`src/rtl/pixel_pkg.sv`:
```
// Shared constants for the pixel pair packer: default widths, pixels per pair
// and the control state encoding.
package pixel_pkg;

  localparam int PIX_W_DEF = 10;
  localparam int CNT_W_DEF = 12;
  localparam int PIX_PAIR  = 2;

  localparam logic [1:0] ST_SYNC   = 2'd0;
  localparam logic [1:0] ST_IDLE   = 2'd1;
  localparam logic [1:0] ST_ACTIVE = 2'd2;
  localparam logic [1:0] ST_SKIP   = 2'd3;

endpackage

```
`src/rtl/pixel_pair_packer_if.sv`:
```
// Per-cycle event bus from the packer control path to the line/frame statistics block.
interface pixel_pair_packer_if;
  import pixel_pkg::*;

  logic frame_start;
  logic sample;
  logic line_rise;
  logic line_fall;
  logic frame_end;

  modport master (output frame_start, sample, line_rise, line_fall, frame_end);
  modport slave  (input  frame_start, sample, line_rise, line_fall, frame_end);

endinterface

```
`src/rtl/pixel_line_stats.sv`:
```
// Pixel-per-line, line-per-frame and completed-frame counters plus the sticky odd-line flag.
module pixel_line_stats
  import pixel_pkg::*;
#(
  parameter int CNT_W = CNT_W_DEF
) (
  input  logic                 clk,
  input  logic                 rst_n,
  pixel_pair_packer_if.slave   ev,
  output logic [CNT_W-1:0]     line_len_o,
  output logic [CNT_W-1:0]     line_count_o,
  output logic [15:0]          frame_count_o,
  output logic                 odd_err_o
);

  localparam logic [CNT_W-1:0] CNT_ONE = {{(CNT_W-1){1'b0}}, 1'b1};

  logic [CNT_W-1:0] pix_cnt_q, pix_cnt_d;
  logic [CNT_W-1:0] lines_q, lines_d;
  logic [CNT_W-1:0] line_len_q, line_len_d;
  logic [CNT_W-1:0] line_count_q, line_count_d;
  logic [15:0]      frame_count_q, frame_count_d;
  logic             odd_err_q, odd_err_d;

  function automatic logic [CNT_W-1:0] sat_inc(input logic [CNT_W-1:0] v);
    return (&v) ? v : v + CNT_ONE;
  endfunction

  always_comb begin
    pix_cnt_d     = pix_cnt_q;
    lines_d       = lines_q;
    line_len_d    = line_len_q;
    line_count_d  = line_count_q;
    frame_count_d = frame_count_q;
    odd_err_d     = odd_err_q;

    if (ev.sample)
      pix_cnt_d = ev.line_rise ? CNT_ONE : sat_inc(pix_cnt_q);

    // A line that starts on the very first accepted cycle is counted immediately.
    if (ev.frame_start)
      lines_d = ev.line_rise ? CNT_ONE : '0;
    else if (ev.line_rise)
      lines_d = sat_inc(lines_q);

    if (ev.frame_start)
      odd_err_d = 1'b0;
    else if (ev.line_fall) begin
      line_len_d = pix_cnt_q;
      if (pix_cnt_q[0])
        odd_err_d = 1'b1;
    end

    if (ev.frame_end) begin
      line_count_d  = lines_q;
      frame_count_d = frame_count_q + 16'd1;
    end
  end

  always_ff @(posedge clk or negedge rst_n) begin
    if (!rst_n) begin
      pix_cnt_q     <= '0;
      lines_q       <= '0;
      line_len_q    <= '0;
      line_count_q  <= '0;
      frame_count_q <= '0;
      odd_err_q     <= 1'b0;
    end else begin
      pix_cnt_q     <= pix_cnt_d;
      lines_q       <= lines_d;
      line_len_q    <= line_len_d;
      line_count_q  <= line_count_d;
      frame_count_q <= frame_count_d;
      odd_err_q     <= odd_err_d;
    end
  end

  assign line_len_o    = line_len_q;
  assign line_count_o  = line_count_q;
  assign frame_count_o = frame_count_q;
  assign odd_err_o     = odd_err_q;

endmodule

```
`src/rtl/pixel_pair_packer.sv`:
```
// Packs camera pixels into {second, first} pairs for accepted frames.
// Optional PIX_TEST_PATTERN_EN adds test_mode, replacing pixels with their in-line index.
//
// state  | meaning
// SYNC   | after reset; wait for cam_fval low so a partial frame is never used
// IDLE   | between frames; enable sampled at the cam_fval rise
// ACTIVE | accepted frame in flight; pixels paired and counted
// SKIP   | rejected frame; all outputs held quiet until cam_fval falls
module pixel_pair_packer
  import pixel_pkg::*;
#(
  parameter int PIX_W = PIX_W_DEF,
  parameter int CNT_W = CNT_W_DEF
) (
  input  logic                      clk,
  input  logic                      reset,
  input  logic [PIX_W-1:0]          cam_pixel,
  input  logic                      cam_fval,
  input  logic                      cam_lval,
  input  logic                      enable,
`ifdef PIX_TEST_PATTERN_EN
  input  logic                      test_mode,
`endif
  output logic [PIX_PAIR*PIX_W-1:0] pixel_data,
  output logic                      frame_valid,
  output logic                      line_valid,
  output logic [15:0]               frame_count,
  output logic [CNT_W-1:0]          line_count,
  output logic [CNT_W-1:0]          line_len,
  output logic                      odd_line_err
);

  logic [1:0]                state_q, state_d;
  logic                      lval_q;
  logic                      fval_d1_q;
  logic                      fv_q, fv_d;
  logic                      lv_q, lv_d;
  logic                      slot_b_q, slot_b_d, slot_b_now;
  logic [PIX_W-1:0]          pix_a_q, pix_a_d;
  logic [PIX_PAIR*PIX_W-1:0] pair_q, pair_d;
  logic [PIX_W-1:0]          pix_in;

  logic line_act, frame_start, in_frame, sample, line_rise, line_fall, frame_end;

  always_comb begin
    state_d = state_q;
    case (state_q)
      ST_SYNC:           if (!cam_fval) state_d = ST_IDLE;
      ST_IDLE:           if (cam_fval)  state_d = enable ? ST_ACTIVE : ST_SKIP;
      ST_ACTIVE, ST_SKIP: if (!cam_fval) state_d = ST_IDLE;
      default:           state_d = ST_SYNC;
    endcase
  end

  // The frame-start cycle already counts as accepted so a line beginning with cam_fval is not lost.
  assign line_act    = cam_fval & cam_lval;
  assign frame_start = (state_q == ST_IDLE) & cam_fval & enable;
  assign in_frame    = (state_q == ST_ACTIVE) | frame_start;
  assign sample      = in_frame & line_act;
  assign line_rise   = sample & ~lval_q;
  assign line_fall   = in_frame & lval_q & ~line_act;
  assign frame_end   = (state_q == ST_ACTIVE) & ~cam_fval;

`ifdef PIX_TEST_PATTERN_EN
  localparam logic [PIX_W-1:0] PAT_ONE = {{(PIX_W-1){1'b0}}, 1'b1};

  logic             test_q, test_now;
  logic [PIX_W-1:0] pat_q, pat_d, pat_idx;

  always_comb begin
    test_now = frame_start ? test_mode : test_q;
    pat_idx  = line_rise ? '0 : pat_q;
    pat_d    = sample ? pat_idx + PAT_ONE : pat_q;
    pix_in   = test_now ? pat_idx : cam_pixel;
  end

  always_ff @(posedge clk or negedge reset) begin
    if (!reset) begin
      test_q <= 1'b0;
      pat_q  <= '0;
    end else begin
      test_q <= test_now;
      pat_q  <= pat_d;
    end
  end
`else
  assign pix_in = cam_pixel;
`endif

  // A trailing unpaired slot-A pixel is simply overwritten at the next line start.
  always_comb begin
    slot_b_now = slot_b_q & ~line_rise;
    slot_b_d   = slot_b_q;
    pix_a_d    = pix_a_q;
    pair_d     = pair_q;
    lv_d       = 1'b0;
    if (sample) begin
      if (slot_b_now) begin
        pair_d   = {pix_in, pix_a_q};
        lv_d     = 1'b1;
        slot_b_d = 1'b0;
      end else begin
        pix_a_d  = pix_in;
        slot_b_d = 1'b1;
      end
    end
  end

  assign fv_d = fval_d1_q & (state_q == ST_ACTIVE);

  always_ff @(posedge clk or negedge reset) begin
    if (!reset) begin
      state_q   <= ST_SYNC;
      lval_q    <= 1'b0;
      fval_d1_q <= 1'b0;
      fv_q      <= 1'b0;
      lv_q      <= 1'b0;
      slot_b_q  <= 1'b0;
      pix_a_q   <= '0;
      pair_q    <= '0;
    end else begin
      state_q   <= state_d;
      lval_q    <= line_act;
      fval_d1_q <= cam_fval;
      fv_q      <= fv_d;
      lv_q      <= lv_d;
      slot_b_q  <= slot_b_d;
      pix_a_q   <= pix_a_d;
      pair_q    <= pair_d;
    end
  end

  pixel_pair_packer_if ev ();

  assign ev.frame_start = frame_start;
  assign ev.sample      = sample;
  assign ev.line_rise   = line_rise;
  assign ev.line_fall   = line_fall;
  assign ev.frame_end   = frame_end;

  pixel_line_stats #(
    .CNT_W (CNT_W)
  ) u_stats (
    .clk           (clk),
    .rst_n         (reset),
    .ev            (ev.slave),
    .line_len_o    (line_len),
    .line_count_o  (line_count),
    .frame_count_o (frame_count),
    .odd_err_o     (odd_line_err)
  );

  assign pixel_data  = pair_q;
  assign frame_valid = fv_q;
  assign line_valid  = lv_q;

endmodule

```
`config.mk`:
```
export PLATFORM = ihp-sg13g2
export DESIGN_NAME = pixel_pair_packer
export DESIGN_NICKNAME = d
export VERILOG_FILES = /design/src/rtl/pixel_pkg.sv /design/src/rtl/pixel_pair_packer_if.sv /design/src/rtl/pixel_line_stats.sv /design/src/rtl/pixel_pair_packer.sv
export SDC_FILE = /design/constraint.sdc
export NUM_CORES = 1
export LEC_CHECK = 0
export ABC_CLOCK_PERIOD_IN_PS = 3400
export BUFFER_PORTS_ARGS = -buffer_cell sg13g2_buf_2
export CAP_MARGIN = 20
export CORE_MARGIN = 25
export CORE_UTILIZATION = 50
export DETAILED_ROUTE_END_ITERATION = 8
export GPL_ROUTABILITY_DRIVEN = 0
export PLACE_DENSITY = 0.74
export SETUP_SLACK_MARGIN = 0.05
export SLEW_MARGIN = 20
export SYNTH_ARGS = -nofsm -noshare
export SYNTH_HDL_FRONTEND = slang
export SYNTH_HIERARCHICAL = 1
export SYNTH_SLANG_ARGS = --single-unit
export TNS_END_PERCENT = 100
```
`constraint.sdc`:
```
create_clock -name clk -period 3.4 [get_ports clk]
set_input_delay 0 -clock clk [delete_from_list [all_inputs] [get_ports clk]]
set_output_delay 0 -clock clk [all_outputs]
set_load 0.02 [all_outputs]
```
== Word-level counts from Yosys, hierarchy flattened ==
Cells that the tools add are included.
Cells by class
  bitwise gates (word level): 17
  equality and inequality tests: 7
  multiplexer cells: 16
  add/sub/neg operators: 3
  reduce and logical (&&, ||, !) cells: 14
Operator list (number)
  2-to-1 mux 12 bit: 5
  adder 12 x 1 -> 12 bit, second input constant: 2
  AND reduction 12 bit: 2
  adder 16 x 1 -> 16 bit, second input constant: 1
  AND reduction 2 bit: 7
  bitwise AND 1 bit: 10
  2-to-1 mux 1 bit: 8
  != test 2 bit, second input constant: 4
  inverter 1 bit: 6
  nonzero test 2 bit: 3
  equality test 2 bit, second input constant: 2
  2-to-1 mux 2 bit: 2
  case mux 2 bit (2 select lines): 1
  OR reduction 3 bit: 1
  equality test 2 x 1 -> 1 bit, second input constant: 1
  logical NOT 2 bit: 1
  OR 1 bit: 1
Storage, ports and cells
  word-level logic and storage cells: 71
  register bits: 102
  input bits: 15
  output and inout bits: 63

== Logic depth before layout (Yosys ltp) ==
Gate-level depths: netlist of run 1.
  depth after elaboration: 10
  depth in mapped cells: 8
  depth with buffers taken out: 7

== By module ==
Netlist of run 1, hierarchy kept.
By module, submodules not included
  pixel_line_stats: cells each 254, seq. area each 3184.3 µm², times used 1, area each 5240.0 µm²
  pixel_pair_packer: cells each 92, seq. area each 1812.6 µm², times used 1, area each 2632.7 µm²

== Worst setup path after synthesis of run 1 ==
No wires, ideal clock.
  kind: register to register
  start point: register state_q[1]
  end point: register u_stats.lines_q[7]
  period minus slack after synthesis: 1.650 ns
  path buffers: 1
  stages on the path, launching flop included: 9
  arrival time: 1.524 ns
  data required time: 3.274 ns
  setup time: 0.126 ns
  setup slack: 1.750 ns
  cell sequence: dfrbpq_1 nand3b_1 a21oi_1 nor2b_1 and4_1 buf_1 nand4_1 or3_1 a21oi_1
On the way
  cells in the longest elaborated chain, start to end: 8
  elaborated cells between the ends (all ways): 11
  classes of those cells: eq/ne (3); mux (1); bitwise (5); reduce/logical (2)
RTL lines
  start, declared: RTL line pixel_pair_packer.sv:33  | logic [1:0] state_q, state_d;
  start signal, assigned: RTL line pixel_pair_packer.sv:122  | state_q <= state_d;
  equality test 2 x 1 -> 1 bit: RTL line pixel_pair_packer.sv:57  | assign frame_start = (state_q == ST_IDLE) & cam_fval & enable;
  bitwise AND 1 bit (2 in series): RTL line pixel_pair_packer.sv:57
  OR 1 bit (*): RTL line pixel_pair_packer.sv:58  | assign in_frame = (state_q == ST_ACTIVE) | frame_start;
  bitwise AND 1 bit (*): RTL line pixel_pair_packer.sv:59  | assign sample = in_frame & line_act;
  named net ev.sample: RTL line pixel_pair_packer_if.sv:6  | logic sample;
  bitwise AND 1 bit (*): RTL line pixel_pair_packer.sv:60  | assign line_rise = sample & ~lval_q;
  named net ev.line_rise: RTL line pixel_pair_packer_if.sv:7  | logic line_rise;
  nonzero test 2 bit (no source line) (*)
  AND reduction 2 bit (no source line) (*)
  end signal, assigned: RTL line pixel_line_stats.sv:70  | lines_q <= lines_d;
  end, declared: RTL line pixel_line_stats.sv:19  | logic [CNT_W-1:0] lines_q, lines_d;
Mark *: on every way through the listed nets, which the timed path passes. The rest lies on a longest branch.
A chain may end at the register's enable or synchronous reset.

== Worst setup path in the final report of run 1 ==
Same ends and word-level chain as after synthesis.

==> flow_summary.yaml, run 1 <==
outcome:
  status: "finished with violations"
  violations: "fanout limit"
place:
  dp_hpwl_um: 10050
  dp_slack_ns: 1.656
  portBuffers: 77
  place_area_um2: 8629
  dp.cells: 439
global_routing:
  antenna_found_initial: 0
  grt_start_max_net_pins: 17
  grt_pass1_wl_um: 21290
  grt.total_usage_pct: 6.035
  grt_pass1_vias: 3170
  overflow: 0
cts:
  clk_pin_slew_ns: 0.04
  clk_latency_ns: 0.33
  cts_max_level: 4
  clock_sink_count: 102
  clk_path_buf_depth: 2
  cts_resized: 0
  cts_tree: "built"
  cts-root-buf: "buf_4"
  numCtsBuffers: 17
timing:
  fin_crit_ns: 1.811
  rsz0062_at_grt: "no"
  drv_slew: 0
  finalHoldViolCount: 0
  whs_ns: 0.1721
  min_period_over_period_pct: 53.26
  drv_fanout: 1
  setup_viol: 0
  max_slew_margin_pct: 78.45
  clock.fmax_mhz: 552.2
  worst_pin_slew_ns: 0.5404
  setup_slack_ns: 1.589
  tns_ns: 0
  finalClockSkew_ns: 0.003195
detailed_routing:
  first_pass_iters: 4
  postRouteAntennaNets: 0
  drc: 0
  num_vias: 2984
  via_per_inst: 6.217
  drt-total-wl_um: 13580
  wl_per_cell_um: 28.28
  drt_iter0_markers: 120
pwr:
  p_leak_nw: 421.6
  powerDensity_nw_per_um2: 322.1
  peakVddDrop_v: 0.004443
min_path:
  min_delay_path_depth: 2
  whs_endpoint: "fval_d1_q"
  hold_path_startpoint: "cam_fval"
  hp-class: "in2reg"
finish:
  nFillCells: 750
  final_cells: 480
  drive_gt1_share_pct: 20.42
  layout.nets: 487
  fin_area_um2: 9304
  antennaDiodeCount: 0
  area_growth_syn_to_layout_pct: 18.18
worst_setup_path:
  cp_common_cell: "a21oi_1"
  cp-end-kind: "register"
  reg2regPathDepth: 7
  reg2reg_slack_ns: 1.59
  rr_startpoint: "state_q[1]"
  cp_top_family: "simple AND/OR/NAND/NOR gates"
  crit_fanout: 7
  r2r_end: "u_stats/lines_q[7]"
  crit_arrival_ns: 2.02
  critPathLaunchType: "register"
  worst-setup-path-type: "reg2reg"
  path_buf_inv: 0
  cp_data_required_time_ns: 3.61
  max_stage_delay_ns: 0.31
  slowest_stage: "and4_1"
  crit_chain: "nand3b_1, a21oi_1, nor2b_1, and4_1, nand4_1, or3_1, a21oi_1"
synth:
  ys_ff_latch: 102
  synth_flop_cell: "dfrbpq_1"
  synth_cell_type_count: 31
  yosysSeqAreaShare_pct: 63.47
  synth_top_area_share_pct: 63.47
  synth_nets: 361
  syn-cell-area_um2: 7873
  synth.avg_cell_area_um2: 22.75
  ys_top_cells_by_area: "dfrbpq_1 63%, mux2_1 13%, a21oi_1 2.8%"
  yosysTopAreaCell: "dfrbpq_1"
  synthCells: 346
  ys_warn_count: 4
die:
  nWellTaps: 0
  die_w_um: 175.5
  dieArea_um2: 30790
  initial_core_util_pct: 52.15
  die_y_um: 175.5
  fp.coreArea_um2: 15100
  ioPinCount: 78
  rows: 32
flow_run:
  max_cap_violations: 0
==> kinds of logic (layout without fill, tap and decap cells) <==
logic type,count (synthesis),count (layout),share of synthesized area (%)
DFF,102,102,63.47
and+or+nand+nor,106,106,12.79
xor gates and xnor gates,17,17,3.134
buffers and inverters,22,156,2.535
muxes,55,55,12.68
AOI/OAI and AO/OA,44,44,5.393
==> per-layer routing <==
layer   global-route usage, %  vias up  wire (um)
Metal5                      0        -          0
Metal4                      0        0        174
Metal3                  8.876       27       5605
Metal2                  16.07     1390       7796
Metal1                      -     1567          -
==> what timing repair did <==
action,4_1_cts,5_1_grt
setup buffers,0,0
hold buffers,14,0
endpoints found under the hold margin,28,0
==> cell type report <==
class | count | area, um^2 | share of cell area [%]
clock buffers | 17 | 391.9 | 4.212
clock inverters | 10 | 54.43 | 0.5850
inverters | 10 | 54.43 | 0.5850
multi-input cells | 222 | 2676 | 28.76
flip-flops and latches | 102 | 4997 | 53.71
repair buffers | 119 | 1130 | 12.15
==> cells in the mapped netlist (3+ instances only) <==
cell,instances
dfrbpq_1,102
mux2_1,55
a21oi_1,24
nor2_1,18
nand2_1,17
nand3_1,16
o21ai_1,15
xnor2_1,14
nor3_1,11
inv_1,10
buf_1,7
nand4_1,7
or3_1,7
and2_1,6
nand2b_1,5
and3_1,4
and4_1,4
a221oi_1,3
buf_8,3
nor2b_1,3
nor4_1,3
xor2_1,3
==> flip-flops by register name, indices dropped and copies added (netlist names) <==
register,count
lval_q,1
slot_b_q,1
state_q,2
u_stats/line_count_o,12
pixel_data,20
u_stats/lines_q,12
pix_a_q,10
u_stats/pix_cnt_q,12
u_stats/odd_err_o,1
u_stats/frame_count_o,16
u_stats/line_len_o,12
line_valid,1
frame_valid,1
fval_d1_q,1
==> power breakdown <==
group	internal [W]	switching (W)
combinational	0.000174	0.000182
clock	0.000364	0.000286
sequential	0.00189	0.0000971
total	0.00243	0.000565
==> worst max path at each step <==
stage                     startpoint            endpoint  slack, ns  cells after the start
final                     state_q[1]  u_stats/lines_q[7]       1.59                      7
after CTS                 state_q[1]  u_stats/lines_q[7]       1.62                      7
after global placement    state_q[1]  u_stats/lines_q[7]       1.75                      7
after detailed placement  state_q[1]  u_stats/lines_q[7]       1.66                      7
after global routing      state_q[0]  u_stats/lines_q[7]       1.42                      7
after floorplan           state_q[1]  u_stats/lines_q[7]       1.75                      8
==> stage by stage <==
stage	power (W)	utilization (%)
2_1_floorplan	0.002179	-
3_3_place_gp	0.002347	57.16
3_5_place_dp	0.002360	57.16
4_1_cts	0.003023	61.63
5_1_grt	0.003109	61.63
6_report	0.002997	61.63
==> layout by cell type (no fill, tap or decap), types with 3 or more instances in the layout <==
master	count
a21oi_1	24
a221oi_1	3
and2_1	6
and3_1	4
and4_1	4
buf_1	28
buf_2	77
buf_8	16
dfrbpq_1	102
dlygate4sd3_1	14
inv_1	20
mux2_1	55
nand2_1	17
nand2b_1	5
nand3_1	16
nand4_1	7
nor2_1	18
nor2b_1	3
nor3_1	11
nor4_1	3
o21ai_1	15
or3_1	7
xnor2_1	14
xor2_1	3
Power figures use the tool's default switching activity.
==> run 2: changes to the inputs <==
ABC_CLOCK_PERIOD_IN_PS = 1590   (was 3400)
PLACE_DENSITY = 0.77   (was 0.74)
clock period = 1.59 ns   (was 3.4 ns; I/O delays follow)
==> flow_summary.yaml, run 2 (synthesized netlist as in run 1, its figures left out) <==
die:
  dieArea_um2: 30790
  initial_core_util_pct: 52.15
  ioPinCount: 78
  rows: 32
  die_y_um: 175.5
  nWellTaps: 0
  fp.coreArea_um2: 15100
  die_w_um: 175.5
pwr:
  p_sw_w: 0.001199
  clock_power_share_pct: 21.7
  p_int_w: 0.005202
  peakVddDrop_v: 0.01056
  sw_frac_of_total_pct: 18.73
  comb_power_share_pct: 11.9
  p_leak_nw: 424.2
  powerDensity_nw_per_um2: 680.3
  pwr-share-seq_pct: 66.4
  p_total_w: 0.006401
global_routing:
  grt_start_max_net_pins: 17
  overflow: 0
  grt_pass1_vias: 3198
  grt_pass1_wl_um: 21340
  antenna_found_initial: 0
  grt.total_usage_pct: 6.010
flow_run:
  max_cap_violations: 0
worst_setup_path:
  cp_data_required_time_ns: 1.81
  crit_fanout: 6
  cp-end-kind: "register"
  worst-setup-path-type: "reg2reg"
  critPathLaunchType: "register"
  crit_arrival_ns: 1.74
detailed_routing:
  postRouteAntennaNets: 0
  num_vias: 3044
  via_per_inst: 6.174
  wl_per_cell_um: 27.66
  drt_iter0_markers: 110
  drt-total-wl_um: 13640
  drc: 0
  first_pass_iters: 4
cts:
  cts-root-buf: "buf_4"
  clk_pin_slew_ns: 0.04
  clock_sink_count: 102
  cts_tree: "built"
  clk_path_buf_depth: 2
  clk_latency_ns: 0.34
  cts_max_level: 4
  numCtsBuffers: 17
finish:
  antennaDiodeCount: 0
  fin_area_um2: 9409
  final_common_cell: "dfrbpq_1"
  area_growth_syn_to_layout_pct: 19.52
  drive_gt1_share_pct: 21.50
  layout.nets: 500
  largest_reg_flops: 20
  post-route-util_pct: 62.33
  nFillCells: 699
  most-common-layout-cells: "102 x dfrbpq_1, 82 x buf_2, 55 x mux2_1"
timing:
  clock.fmax_mhz: 656.8
  min_period_over_period_pct: 95.76
  setup_viol: 0
  fin_crit_ns: 1.523
  max_slew_margin_pct: 85.22
  worst_pin_slew_ns: 0.3707
  drv_fanout: 1
  tns_ns: 0
  rsz0062_at_grt: "yes"
  whs_ns: 0.02027
  drv_slew: 0
  finalClockSkew_ns: 0.006312
  finalHoldViolCount: 0
min_path:
  hp-class: "in2async"
place:
  place_area_um2: 8704
  dp_hpwl_um: 10270
  portBuffers: 77
outcome:
  violations: "fanout limit"
  status: "finished with violations"
[run 2: layout make-up]
type / instances / area [um^2] / area share [%]
timing repair buffer: 132 / 1225 / 13.02
clock inverter: 10 / 54.43 / 0.5785
multi-input combinational: 222 / 2687 / 28.56
clock buffer: 17 / 391.9 / 4.165
sequential: 102 / 4997 / 53.10
inverter: 10 / 54.43 / 0.5785
[run 2: routing by layer]
layer | vias up | wire [um] | track usage, %
Metal1 | 1595 | - | -
Metal2 | 1425 | 7574 | 15.35
Metal3 | 24 | 5988 | 9.348
Metal4 | 0 | 75 | 0
Metal5 | - | 0 | 0
[run 2: worst paths after layout]
kind | cells after the start | to | slack [ns] | start
worst max-delay path | 7 | u_stats/lines_q[6] | 0.07 | state_q[1]
worst min-delay path | 2 | pix_a_q[5] | 0.02 | reset
worst max register to register | 7 | u_stats/lines_q[6] | 0.07 | state_q[1]
worst min register to register | 2 | frame_valid | 0.27 | fval_d1_q
max in group asynchronous | 4 | u_stats/frame_count_o[6] | 1.13 | reset
min in group clk | 2 | fval_d1_q | 0.19 | cam_fval
[run 2: worst max-delay path, cell delays in order, from the launching register on]
cell and delay [ns]:
dfrbpq_1 0.20, nand3b_1 0.17, a21oi_2 0.11, nor2b_2 0.16, and4_2 0.25, nand2_1 0.14, nor3_1 0.19, mux2_1 0.20
[run 2: timing repair]
item,4_1_cts,5_1_grt
setup buffers,0,6
hold endpoints to repair,24,0
setup endpoints to repair,0,4
resized for setup,0,1
hold buffers,13,0
[run 2: per-stage QoR]
stage / setup slack, ns / cells
floorplan: 0.05558 / 346
global placement: 0.2104 / 446
detailed placement: 0.1083 / 447
CTS: 0.09920 / 487
global route: 0.04270 / 493
finish: 0.06738 / 493
[run 2: power by group through the flow]
stage | Combinational, W | Sequential (W) | Clock [W]
floorplan | 0.000262 | 0.00440 | 0
global placement | 0.000743 | 0.00428 | 0
detailed placement | 0.000753 | 0.00429 | 0
CTS | 0.000782 | 0.00425 | 0.00141
global route | 0.000832 | 0.00430 | 0.00152
finish | 0.000760 | 0.00425 | 0.00139
